### src/rtl/light_pkg.sv
// Shared types and constants for the light selector sequencer.
package light_pkg;

    localparam int SEL_W = 6;

    localparam logic [SEL_W-1:0] SEL_IDLE_DEFAULT = 6'b111111;

    typedef enum logic [1:0] {
        IDLE  = 2'd0,
        RUN   = 2'd1,
        PAUSE = 2'd2
    } light_seq_state_t;

endpackage

### src/rtl/light_dwell_timer.sv
// Loadable dwell down-counter; counts down to zero and stays there until reloaded.
module light_dwell_timer #(
    parameter int DWELL_W = 8
) (
    input  logic               clk,
    input  logic               rst,
    input  logic               load,
    input  logic [DWELL_W-1:0] load_val,
    input  logic               hold,
    output logic               zero
);

    logic [DWELL_W-1:0] count;

    always_ff @(posedge clk) begin
        if (rst) begin
            count <= '0;
        end else if (load) begin
            count <= load_val;
        end else if (!hold && count != '0) begin
            count <= count - DWELL_W'(1);
        end
    end

    assign zero = (count == '0);

endmodule

### src/rtl/light_sel_sequencer.sv
// Selector code sequencer: steps sel through 0..STEPS-1 with programmable dwell.
// Optional descending runs are enabled by defining LIGHT_SEQ_REVERSE_EN (adds port dir).
module light_sel_sequencer
    import light_pkg::*;
#(
    parameter int                 STEPS    = 10,
    parameter int                 DWELL_W  = 8,
    parameter logic [SEL_W-1:0]   IDLE_SEL = SEL_IDLE_DEFAULT
) (
    input  logic               clk,
    input  logic               rst,
    input  logic               start,
    input  logic               stop,
    input  logic               pause,
    input  logic               loop,
    input  logic [DWELL_W-1:0] dwell,
`ifdef LIGHT_SEQ_REVERSE_EN
    input  logic               dir,
`endif
    output logic [SEL_W-1:0]   sel,
    output logic               step_strobe,
    output logic               running,
    output logic               done
);

    localparam int STEP_W = (STEPS > 1) ? $clog2(STEPS) : 1;
    localparam logic [STEP_W-1:0] LAST_STEP = STEP_W'(STEPS - 1);

    light_seq_state_t   state;
    logic [STEP_W-1:0]  step;
    logic [DWELL_W-1:0] dwell_q;
    logic               loop_q;

    logic [STEP_W-1:0]  first_in;
    logic [STEP_W-1:0]  first_q;
    logic [STEP_W-1:0]  last_q;
    logic [STEP_W-1:0]  next_step;

`ifdef LIGHT_SEQ_REVERSE_EN
    logic dir_q;

    always_comb begin
        first_in  = dir   ? LAST_STEP : '0;
        first_q   = dir_q ? LAST_STEP : '0;
        last_q    = dir_q ? '0 : LAST_STEP;
        next_step = dir_q ? step - STEP_W'(1) : step + STEP_W'(1);
    end

    always_ff @(posedge clk) begin
        if (rst) begin
            dir_q <= 1'b0;
        end else if (start && !stop) begin
            dir_q <= dir;
        end
    end
`else
    always_comb begin
        first_in  = '0;
        first_q   = '0;
        last_q    = LAST_STEP;
        next_step = step + STEP_W'(1);
    end
`endif

    // A PAUSE cycle with pause low already counts, so resuming costs no extra cycle.
    logic go;
    logic active;
    logic zero;
    logic tmr_load;
    logic tmr_hold;

    always_comb begin
        go       = start && !stop;
        active   = (state != IDLE) && !pause && !stop && !start;
        tmr_load = go || (active && zero);
        tmr_hold = !(go || active);
    end

    light_dwell_timer #(
        .DWELL_W (DWELL_W)
    ) u_timer (
        .clk      (clk),
        .rst      (rst),
        .load     (tmr_load),
        .load_val (go ? dwell : dwell_q),
        .hold     (tmr_hold),
        .zero     (zero)
    );

    always_ff @(posedge clk) begin
        if (rst) begin
            state       <= IDLE;
            sel         <= IDLE_SEL;
            step_strobe <= 1'b0;
            running     <= 1'b0;
            done        <= 1'b0;
            step        <= '0;
            dwell_q     <= '0;
            loop_q      <= 1'b0;
        end else begin
            step_strobe <= 1'b0;
            done        <= 1'b0;
            if (stop) begin
                state   <= IDLE;
                sel     <= IDLE_SEL;
                running <= 1'b0;
            end else if (start) begin
                state       <= RUN;
                step        <= first_in;
                sel         <= SEL_W'(first_in);
                step_strobe <= 1'b1;
                running     <= 1'b1;
                dwell_q     <= dwell;
                loop_q      <= loop;
            end else begin
                case (state)
                    RUN, PAUSE: begin
                        if (pause) begin
                            state <= PAUSE;
                        end else begin
                            state <= RUN;
                            if (zero) begin
                                if (step != last_q) begin
                                    step        <= next_step;
                                    sel         <= SEL_W'(next_step);
                                    step_strobe <= 1'b1;
                                end else if (loop_q) begin
                                    step        <= first_q;
                                    sel         <= SEL_W'(first_q);
                                    step_strobe <= 1'b1;
                                end else begin
                                    state   <= IDLE;
                                    sel     <= IDLE_SEL;
                                    running <= 1'b0;
                                    done    <= 1'b1;
                                end
                            end
                        end
                    end
                    default: state <= IDLE;
                endcase
            end
        end
    end

endmodule

### config.mk
export PLATFORM = asap7
export DESIGN_NAME = light_sel_sequencer
export DESIGN_NICKNAME = d
export VERILOG_FILES = /design/src/rtl/light_pkg.sv /design/src/rtl/light_dwell_timer.sv /design/src/rtl/light_sel_sequencer.sv
export SDC_FILE = /design/constraint.sdc
export NUM_CORES = 1
export LEC_CHECK = 0
export ABC_AREA = 1
export BUFFER_PORTS_ARGS = -buffer_cell BUFx2_ASAP7_75t_R
export CORE_MARGIN = 1
export CORE_UTILIZATION = 50
export CORNER = BC
export DETAILED_ROUTE_END_ITERATION = 16
export PLACE_DENSITY = 0.75
export SLEW_MARGIN = 10
export SYNTH_ARGS = -nofsm -noshare
export SYNTH_HDL_FRONTEND = slang
export SYNTH_SLANG_ARGS = --single-unit
export TNS_END_PERCENT = 10
### constraint.sdc
# times in ps, capacitances in fF
create_clock -name clk -period 175 [get_ports clk]
set_input_delay 26.25 -clock clk [delete_from_list [all_inputs] [get_ports clk]]
set_output_delay 26.25 -clock clk [all_outputs]
set_load 0.5 [all_outputs]
==> run_results.csv, run 1 <==
group,metric,value,unit
pwr,power.share.combinational,25.9,%
route,drtPass1Iterations,4,
grt,track_usage,6.96,%
grt,grt_pass1_wl,692,um
clocking,cts_buffer_depth,2,
critical_path,critPathLaunchType,"flop",
place,gp_congestion,0.501,
clocking,clock_latency,37,ps
route,dr_total_vias,1651,
route,routed_wl,390,um
pwr,p_sw_share,28.6,%
critical_path,r2r-end,"sel[2]",
clocking,cts_made_buffers,5,
logic_synthesis,synth-seq-cells,31,
route,wl_per_cell,1.32,um
die,die_w,8.90,um
cells_and_area,syn_to_final_growth,26.1,%
pwr,p_seq_share,40.6,%
timing,fmax,5980,MHz
grt,grt_max_degree,11,
worst_hold_path,whs_path_depth,2,
route,wl_m2,169,um
grt,grt-ovfl-total,0,
logic_synthesis,syn_nets,209,
cells_and_area,nets,259,
timing,relSlewSlack,84.2,%
job,cap_viol_max_count,0,
worst_hold_path,hp-start,"rst",
logic_synthesis,syn_area,23.8,sq um
die,ios,23,
timing,drv_slew,0,
critical_path,rrSetupSlack,8,ps
route,dr_wl_m3,175,um
logic_synthesis,ys_seq_area_share,37.9,%
pwr,internal_power,0.527,mW
route,drc,0,
critical_path,required,204,ps
timing,hold_viol_final,0,
clocking,tritoncts,"done",
timing,rsz0062_at_grt,"yes",
place,portBuffers,22,
cells_and_area,layout.cells.non_filler,296,
pwr,peakVddDrop,6.47,mV
route,wl_m4,31,um
critical_path,crit_path_end_kind,"flop",
die,core-area,46.3,sq um
pwr,leakagePower,18.5,nW
critical_path,critPathArrivalTime,196,ps
critical_path,crit_start,"u_timer.count[4]",
timing,period_minus_slack,167,ps
logic_synthesis,yosysWarnings,1,
clocking,clock_sinks,31,
timing,finalSetupViolations,0,
route,routed_via_density,5.58,
clocking,path_clk_slew,22,ps
pwr,power.switching,0.212,mW
worst_hold_path,hold_class,"input pin to flop",
timing,fin_skew,2.95,ps
route,drtAntennaViolNets,0,
pwr,power_density,24600,mW/mm^2
place,dp_hpwl,315,um
critical_path,rr_startpoint,"u_timer.count[4]",
logic_synthesis,synth_cell_type_count,22,
die,rows,25,
pwr,p_clk_share,33.5,%
cells_and_area,n_antenna_cell,0,
status,status,"completed",
timing,finalCritPeriodShare,95.5,%
cells_and_area,n_fill_cell,254,
critical_path,worstPathMaxFanout,5,
cells_and_area,regArea,9.04,sq um
route,drtIter0Drc,13,
timing,worst_slew_pin_slew,50.5,ps
grt,grt_pass1_vias,1614,
die,die-area,79.3,sq um
clocking,root_buffer,"BUFx2",
cells_and_area,drive_gt1_share,33.3,%
die,start_util,51.5,%
critical_path,rr_worst_depth,7,
logic_synthesis,netlist_instances,195,
clocking,post-cts-setup-buffers,0,
worst_hold_path,hold_path_end,"u_timer.count[5]",
place,dp.cells,287,
timing,setup_tns,0,ps
clocking,htree_levels,2,
critical_path,criticalPathCategory,"flop to flop",
logic_synthesis,postSynthAreaPerCell,0.122,sq um
die,die_h,8.90,um
cells_and_area,multi_input_area,13.4,sq um
## registers in the layout, summed over array words and instances, names as in the netlist
| name | flops |
|---|---|
| loop_q | 1 |
| u_timer.count | 8 |
| state | 2 |
| step | 4 |
| dwell_q | 8 |
| running | 1 |
| step_strobe | 1 |
| sel | 5 |
| done | 1 |
## repair_timing
item | CTS | global route
hold buffers | 0 | 1
endpoints found under the hold margin | 0 | 1
resized for setup | 0 | 2
setup endpoints to repair | 0 | 6
## area by class of cell
cell class                 instances  share of cell area, %
timing repair buffer              48                   12.9
sequential                        31                   30.1
inverter                          27                   4.17
tap                               50                   4.85
multi-input combinational        132                   44.5
clock buffer                       8                   3.54
## power by group through the flow
stage	clock network (mW)	registers, mW	logic [mW]
after floorplan	0	0.311	0.139
after global placement	0	0.310	0.190
after detailed placement	0	0.310	0.190
after CTS	0.250	0.300	0.191
after global routing	0.260	0.301	0.201
final	0.247	0.300	0.191
## worst max path at each step
stage | endpoint | cells past startpoint
2_1_floorplan | u_timer.count[6] | 7
3_3_place_gp | step[1] | 8
3_5_place_dp | step[3] | 8
4_1_cts | step[0] | 7
5_1_grt | sel[2] | 7
6_report | sel[2] | 7
## layout by cell type (no fill, tap or decap)
cell type	n
OR3x1	2
OA21x2	4
AND2x2	4
NOR2x2	3
INVx1	23
INVx2	3
DFFHQNx1	31
OR2x2	4
AO21x1	12
AO22x1	1
INVx3	1
BUFx3	25
NAND2x1	22
XOR2x2	3
BUFx12	3
AND5x1	1
BUFx2	28
AND3x1	7
AOI21x1	15
NOR2x1	31
OA211x2	2
OAI21x1	15
NAND2x2	2
AOI22x1	2
NAND3x1	2
## metal layers
layer,share of wire [%],track usage (%)
M5,3.3,2.47
M4,7.9,3.10
M6,0,0
M7,0,0
M3,45,12.2
M2,43,16.4
## cells in the mapped netlist, drive strengths merged
cell type	n	share of area, %
XOR2	3	2.0
OA211	2	0.98
OR3	2	0.73
NAND3	2	1.3
OA21	4	1.7
AO21	12	4.4
AO22	1	0.55
OAI21	15	7.3
AND3	7	2.6
OR2	4	1.5
AND5	1	0.49
NAND2	24	8.8
AOI21	15	7.3
AND2	4	1.5
DFFHQN	31	38
INV	27	5.1
AOI22	2	1.2
BUF	5	1.5
NOR2	34	13
## stage by stage
| stage | setup WS (ps) | utilization, % | hold WS, ps | total power [mW] | area (sq um) |
|---|---|---|---|---|---|
| final | 7.91 | 64.9 | 4.42 | 0.739 | 30.1 |
| after global routing | -0.889 | 64.9 | 2.58 | 0.762 | 30.1 |
| after CTS | 5.61 | 64.6 | 0.0555 | 0.741 | 29.9 |
| after detailed placement | 1.31 | 62.3 | 37.7 | 0.500 | 28.9 |
| after global placement | 2.97 | 62.3 | 37.4 | 0.500 | 28.9 |
| after floorplan | -9.79 | - | 28.4 | 0.450 | 24.0 |
## worst max-delay path, stage by stage (launching register included)
cell,delay (ps)
DFFHQNx1,42
NAND2x1,16
NOR2x1,18
NAND2x2,14
OAI21x1,14
NAND3x1,29
NOR2x1,14
OAI21x1,10
## cell families after synthesis
| group | share of synthesized area [%] |
|---|---|
| AO/OA/AOI/OAI | 23.5 |
| XOR/XNOR | 2.02 |
| buffers and inverters | 6.67 |
| flip-flops | 37.9 |
| AND/OR/NAND/NOR | 29.8 |
Power figures use the tool's default switching activity.
==> inputs of run 2 (changes only) <==
Settings changed: RECOVER_POWER from default to 50.
==> run 2 against run 1 <==
Effect of this change:
- total power about the same
- flip-flop and latch count unchanged
- largest cell class unchanged
- critical path depth unchanged
- critical path type unchanged
- first-iteration DRC count unchanged
- register-to-register slack barely moved
- final area hardly changed
- sequential share of layout area about the same
==> run_results.csv, run 2 (synthesized netlist as in run 1, its figures left out) <==
group,metric,value,unit
cells_and_area,mostFrequentLayoutCells,"NOR2x1 (31), DFFHQNx1 (31), BUFx2 (30)",
clocking,path_clk_slew,22,ps
timing,worst_slew_pin_slew,50.5,ps
clocking,cts_made_buffers,5,
clocking,root_buffer,"BUFx2",
job,cap_viol_max_count,0,
route,routed_wl,391,um
cells_and_area,syn_to_final_growth,26.0,%
route,drtAntennaViolNets,0,
grt,grt_pass1_wl,692,um
place,dp.cells,287,
worst_hold_path,hold_class,"input pin to flop",
timing,relSlewSlack,84.2,%
cells_and_area,n_antenna_cell,0,
status,status,"completed",
route,drc,0,
cells_and_area,reg.largest.list,"dwell_q (8), u_timer.count (8), sel (5)",
critical_path,criticalPathCategory,"flop to flop",
die,ios,23,
critical_path,crit_path_end_kind,"flop",
place,gp_congestion,0.501,
critical_path,worstPathMaxFanout,5,
timing,period_minus_slack,167,ps
critical_path,slowest_delay,42,ps
timing,rsz0062_at_grt,"yes",
pwr,p_clk_share,33.5,%
pwr,p_seq_share,40.6,%
pwr,power_density,24600,mW/mm^2
pwr,peakVddDrop,6.47,mV
timing,drv_slew,0,
route,dr_wl_m3,176,um
grt,grt_max_degree,11,
cells_and_area,nets,259,
timing,fin_skew,2.95,ps
critical_path,critPathLaunchType,"flop",
critical_path,critPathArrivalTime,196,ps
clocking,clock_sinks,31,
pwr,internal_power,0.527,mW
route,wl_per_cell,1.32,um
pwr,finalPower,0.738,mW
clocking,htree_levels,2,
critical_path,slowest_stage,"DFFHQNx1",
clocking,tritoncts,"done",
route,wl_m2,169,um
place,portBuffers,22,
die,core-area,46.3,sq um
pwr,power.switching,0.211,mW
grt,grt-ovfl-total,0,
pwr,leakagePower,18.5,nW
timing,fmax,5980,MHz
cells_and_area,utilization,64.9,%
route,drtPass1Iterations,4,
die,die_w,8.90,um
critical_path,cp_cell_sequence,"NAND2x1 > NOR2x1 > NAND2x2 > OAI21x1 > NAND3x1 > NOR2x1 > OAI21x1",
die,rows,25,
route,wl_m4,31,um
clocking,cts_buffer_depth,2,
route,routed_via_density,5.57,
route,drtIter0Drc,13,
die,die_h,8.90,um
clocking,clock_latency,37,ps
grt,grt_pass1_vias,1614,
place,dp_hpwl,315,um
timing,finalCritPeriodShare,95.5,%
timing,finalSetupViolations,0,
die,die-area,79.3,sq um
route,dr_total_vias,1649,
timing,hold_viol_final,0,
timing,setup_tns,0,ps
die,start_util,51.5,%
cells_and_area,layout.cells.non_filler,296,
pwr,p_sw_share,28.6,%
critical_path,required,204,ps
cells_and_area,drive_gt1_share,33.3,%
grt,track_usage,6.96,%
pwr,power.share.combinational,25.9,%
-- run 2: cell types whose count changed in the layout (fill, tap and decap cells not counted) --
cell and delta:
BUFx2 +2, BUFx3 -2
-- run 2: final timing paths --
kind / start / endpoint / slack (ps) / depth (start not counted)
worst max-delay path: u_timer.count[4] / sel[2] / 8 / 7
worst min-delay path: rst / u_timer.count[5] / 4 / 2
worst max register to register: u_timer.count[4] / sel[2] / 8 / 7
worst min register to register: running / running / 38 / 1
-- run 2: cell type report --
| class | count | area, sq um |
|---|---|---|
| Fill cell | 256 | 16.3 |
| Multi-Input combinational cell | 132 | 13.4 |
| Sequential cell | 31 | 9.04 |
| Timing Repair Buffer | 48 | 3.83 |
| Tap cell | 50 | 1.46 |
| Inverter | 27 | 1.25 |
| Clock buffer | 8 | 1.06 |
-- run 2: repair_timing --
| action | 4_1_cts | 5_1_grt |
|---|---|---|
| hold endpoints to repair | 0 | 1 |
| endpoints found under the setup margin | 0 | 6 |
| setup buffers | 0 | 0 |
| hold buffers | 0 | 1 |
| gates resized for setup | 0 | 2 |
-- run 2: critical path, delay by kind of cell, from the launching register on --
kind            cells  cell delay, ps
simple gates        5              92
flops               1              42
compound gates      2              24
-- run 2: power groups by stage --
stage               Clock [mW]  Combinational (mW)  Sequential [mW]
finish                   0.247               0.191            0.300
global route             0.260               0.201            0.301
CTS                      0.250               0.191            0.300
detailed placement           0               0.190            0.310
global placement             0               0.190            0.310
floorplan                    0               0.139            0.311
-- run 2: stage by stage --
step	instance area (sq um)	setup slack [ps]	hold slack, ps
floorplan	24.0	-9.79	28.4
global placement	28.9	2.97	37.4
detailed placement	28.9	1.31	37.7
CTS	29.9	5.61	0.0555
global route	30.0	-0.889	2.58
finish	30.0	7.90	4.41
-- run 2: layer usage --
layer / vias up / global-route usage, % / share of wire (%)
M4: 18 / 3.10 / 7.9
M3: 64 / 12.2 / 45
M6: 0 / 0 / 0
M2: 845 / 16.4 / 43
M1: 722 / - / -
M5: 0 / 2.47 / 3.3
M7: - / 0 / 0
==> inputs of run 3 (changes only) <==
Settings changed: PLACE_DENSITY 0.75 to 0.74, SYNTH_HIERARCHICAL from default to 1, SYNTH_MINIMUM_KEEP_SIZE from default to 0.
==> run 3 against run 2 <==
Effect of this change:
- the flow now finishes with violations (setup timing)
- first-iteration DRC count rose by 38%
- sequential share of layout area fell by 2.9 points
- routed wire length increased by 1.0%
- clock skew rose by 0.94 ps
- largest power group unchanged
==> run_results.csv, run 3 <==
group,metric,value,unit
status,status,"finished with violations",
status,violations,"setup timing",
logic_synthesis,yosysWarnings,33,
route,wl_per_cell,1.23,um
timing,finalCritPeriodShare,107,%
critical_path,worstPathMaxFanout,8,
logic_synthesis,synth_top_cell_by_area,"DFFHQNx1",
logic_synthesis,async_flop_share,0,%
die,ios,23,
logic_synthesis,synth_xor_area_share,3.09,%
clocking,tritoncts,"done",
route,routed_wl,395,um
grt,grt-ovfl-total,0,
logic_synthesis,netlist_instances,208,
clocking,cts_made_buffers,5,
critical_path,slowest_delay,49,ps
route,dr_total_vias,1757,
die,start_util,51.8,%
logic_synthesis,synth_compound_area_share,21.5,%
cells_and_area,reg.largest.list,"dwell_q (8), u_timer/count (8), sel (5)",
clocking,htree_levels,2,
logic_synthesis,postSynthAreaPerCell,0.125,sq um
die,core-area,50.0,sq um
worst_hold_path,hold_class,"input pin to flop",
route,drtPass1Iterations,4,
die,die-area,84.7,sq um
critical_path,crit_path_end_kind,"flop",
cells_and_area,nets,283,
grt,grt_max_degree,19,
cells_and_area,mostFrequentLayoutCells,"BUFx3 (35), BUFx2 (30), DFFHQNx1 (29)",
critical_path,cp_num_buf_inv,2,
cells_and_area,n_antenna_cell,0,
logic_synthesis,syn_nets,222,
critical_path,criticalPathCategory,"flop to flop",
logic_synthesis,synth_area_leaders,"DFFHQNx1 (35%), NOR2x1 (8.1%), NAND2x1 (6.7%), OAI21x1 (6.3%), AND2x2 (5.7%)",
pwr,peakVddDrop,6.22,mV
cells_and_area,utilization,66.7,%
timing,fin_ws,-12.8,ps
critical_path,cp_cell_sequence,"NAND2x2 > NOR2x2 > NAND2x2 > INVx2 > AO21x2 > INVx5 > OA21x2 > AO21x1 > NOR2x1 > NOR2x2",
route,drc,0,
logic_synthesis,syn_area,25.9,sq um
logic_synthesis,synth-seq-cells,31,
logic_synthesis,synth_fa_ha_area_share,0,%
place,dp_hpwl,329,um
timing,relSlewSlack,81.6,%
cells_and_area,layout.cells.non_filler,322,
logic_synthesis,synth_cell_type_count,24,
route,routed_via_density,5.46,
critical_path,slowest_stage,"DFFHQNx2",
die,die_h,9.20,um
job,cap_viol_max_count,0,
clocking,cts_buffer_depth,2,
place,gp_congestion,0.489,
timing,hold_slack,3.67,ps
place,place_ws,-21.4,ps
timing,hold_viol_final,0,
critical_path,required,205,ps
route,drtIter0Drc,18,
logic_synthesis,ys.flop_type,"DFFHQNx1",
timing,finalSetupViolations,14,
logic_synthesis,synth-simple-area-share,33.9,%
pwr,leakagePower,22.4,nW
pwr,power_density,25000,mW/mm^2
logic_synthesis,synth_comb_area_leader,"simple AND/OR/NAND/NOR gates",
cells_and_area,drive_gt1_share,45.6,%
clocking,path_clk_slew,25,ps
cells_and_area,syn_to_final_growth,28.6,%
clocking,clock_latency,38,ps
timing,fin_skew,3.89,ps
critical_path,path_delay_family,"compound AO/OA/AOI/OAI gates",
logic_synthesis,yosys-top-cells-count,"DFFHQNx1 (31), INVx1 (28), NOR2x1 (24)",
timing,rsz0062_at_grt,"yes",
cells_and_area,regArea,9.07,sq um
clocking,clock_sinks,31,
critical_path,critPathArrivalTime,218,ps
grt,track_usage,6.40,%
grt,grt_pass1_wl,702,um
timing,drv_slew,0,
timing,period_minus_slack,188,ps
timing,fmax,5330,MHz
place,dp.cells,312,
logic_synthesis,yosys.area.top_type_share,34.9,%
die,rows,26,
clocking,root_buffer,"BUFx2",
critical_path,critPathLaunchType,"flop",
logic_synthesis,ys_seq_area_share,34.9,%
cells_and_area,multi_input_area,15.4,sq um
logic_synthesis,yosysMostFrequentCell,"DFFHQNx1",
cells_and_area,layout_commonest_cell,"BUFx3",
grt,grt_pass1_vias,1706,
place,portBuffers,22,
timing,worst_slew_pin_slew,59.0,ps
pwr,finalPower,0.832,mW
cells_and_area,n_fill_cell,299,
die,die_w,9.20,um
route,drtAntennaViolNets,0,
-- run 3: cell types whose count changed after synthesis, sizes merged, moves of 2 or more --
cell	previous run	this run
NOR2	34	32
INV	27	30
OA21	4	9
AND3	7	1
AO21	12	14
AND2	4	18
NAND3	2	7
OR3	2	0
OR2	4	1
AOI21	15	12
-- run 3: area by class of cell --
cell class	instances	share of cell area, %
repair buffers	59	14.4
multi-input cells	142	46.2
well taps	52	4.55
clock buffers	8	3.32
inverters	30	4.28
flip-flops and latches	31	27.2
-- run 3: cell families after synthesis --
group | after synthesis
flip-flops | 31
XOR/XNOR | 5
buffers and inverters | 35
AO/OA/AOI/OAI | 52
AND/OR/NAND/NOR | 85
-- run 3: timing repair --
item,4_1_cts,5_1_grt
pin swaps,8,3
endpoints found under the hold margin,0,1
setup buffers,1,0
hold buffers,0,1
setup endpoints to repair,17,17
resized for setup,5,0
gates cloned,0,0
-- run 3: where the power goes --
group          switching (mW)  total, mW  internal, mW
logic                   0.137      0.273         0.136
registers              0.0101      0.301         0.291
clock network          0.0989      0.258         0.160
-- run 3: layer usage --
metal / wire length (um) / track usage [%]
M5: 17 / 2.78
M3: 181 / 11.4
M4: 26 / 2.66
M7: 0 / 0
M2: 169 / 14.6
M6: 0 / 0
-- run 3: stage by stage --
step / TNS, ps / area (sq um)
final: -102 / 33.4
after global routing: -222 / 33.4
after CTS: -106 / 33.3
after detailed placement: -217 / 31.9
after global placement: -185 / 31.9
after floorplan: -364 / 26.2
-- run 3: worst register-to-register path, delay by kind of cell, from the launching register on --
kind                   cells  stage delay [ps]
AO/OA/AOI/OAI              3               57
AND/OR/NAND/NOR            5               56
flip-flops                 1               49
buffers and inverters      2               18
-- run 3: path summary, 6_finish.rpt --
path,slack (ps),to,cells after the start,startpoint
setup / recovery,-13,u_timer/count[1],10,u_timer/count[0]
hold / removal,4,state[1],2,pause
setup reg to reg,-13,u_timer/count[1],10,u_timer/count[0]
hold reg to reg,35,sel[4],1,sel[4]
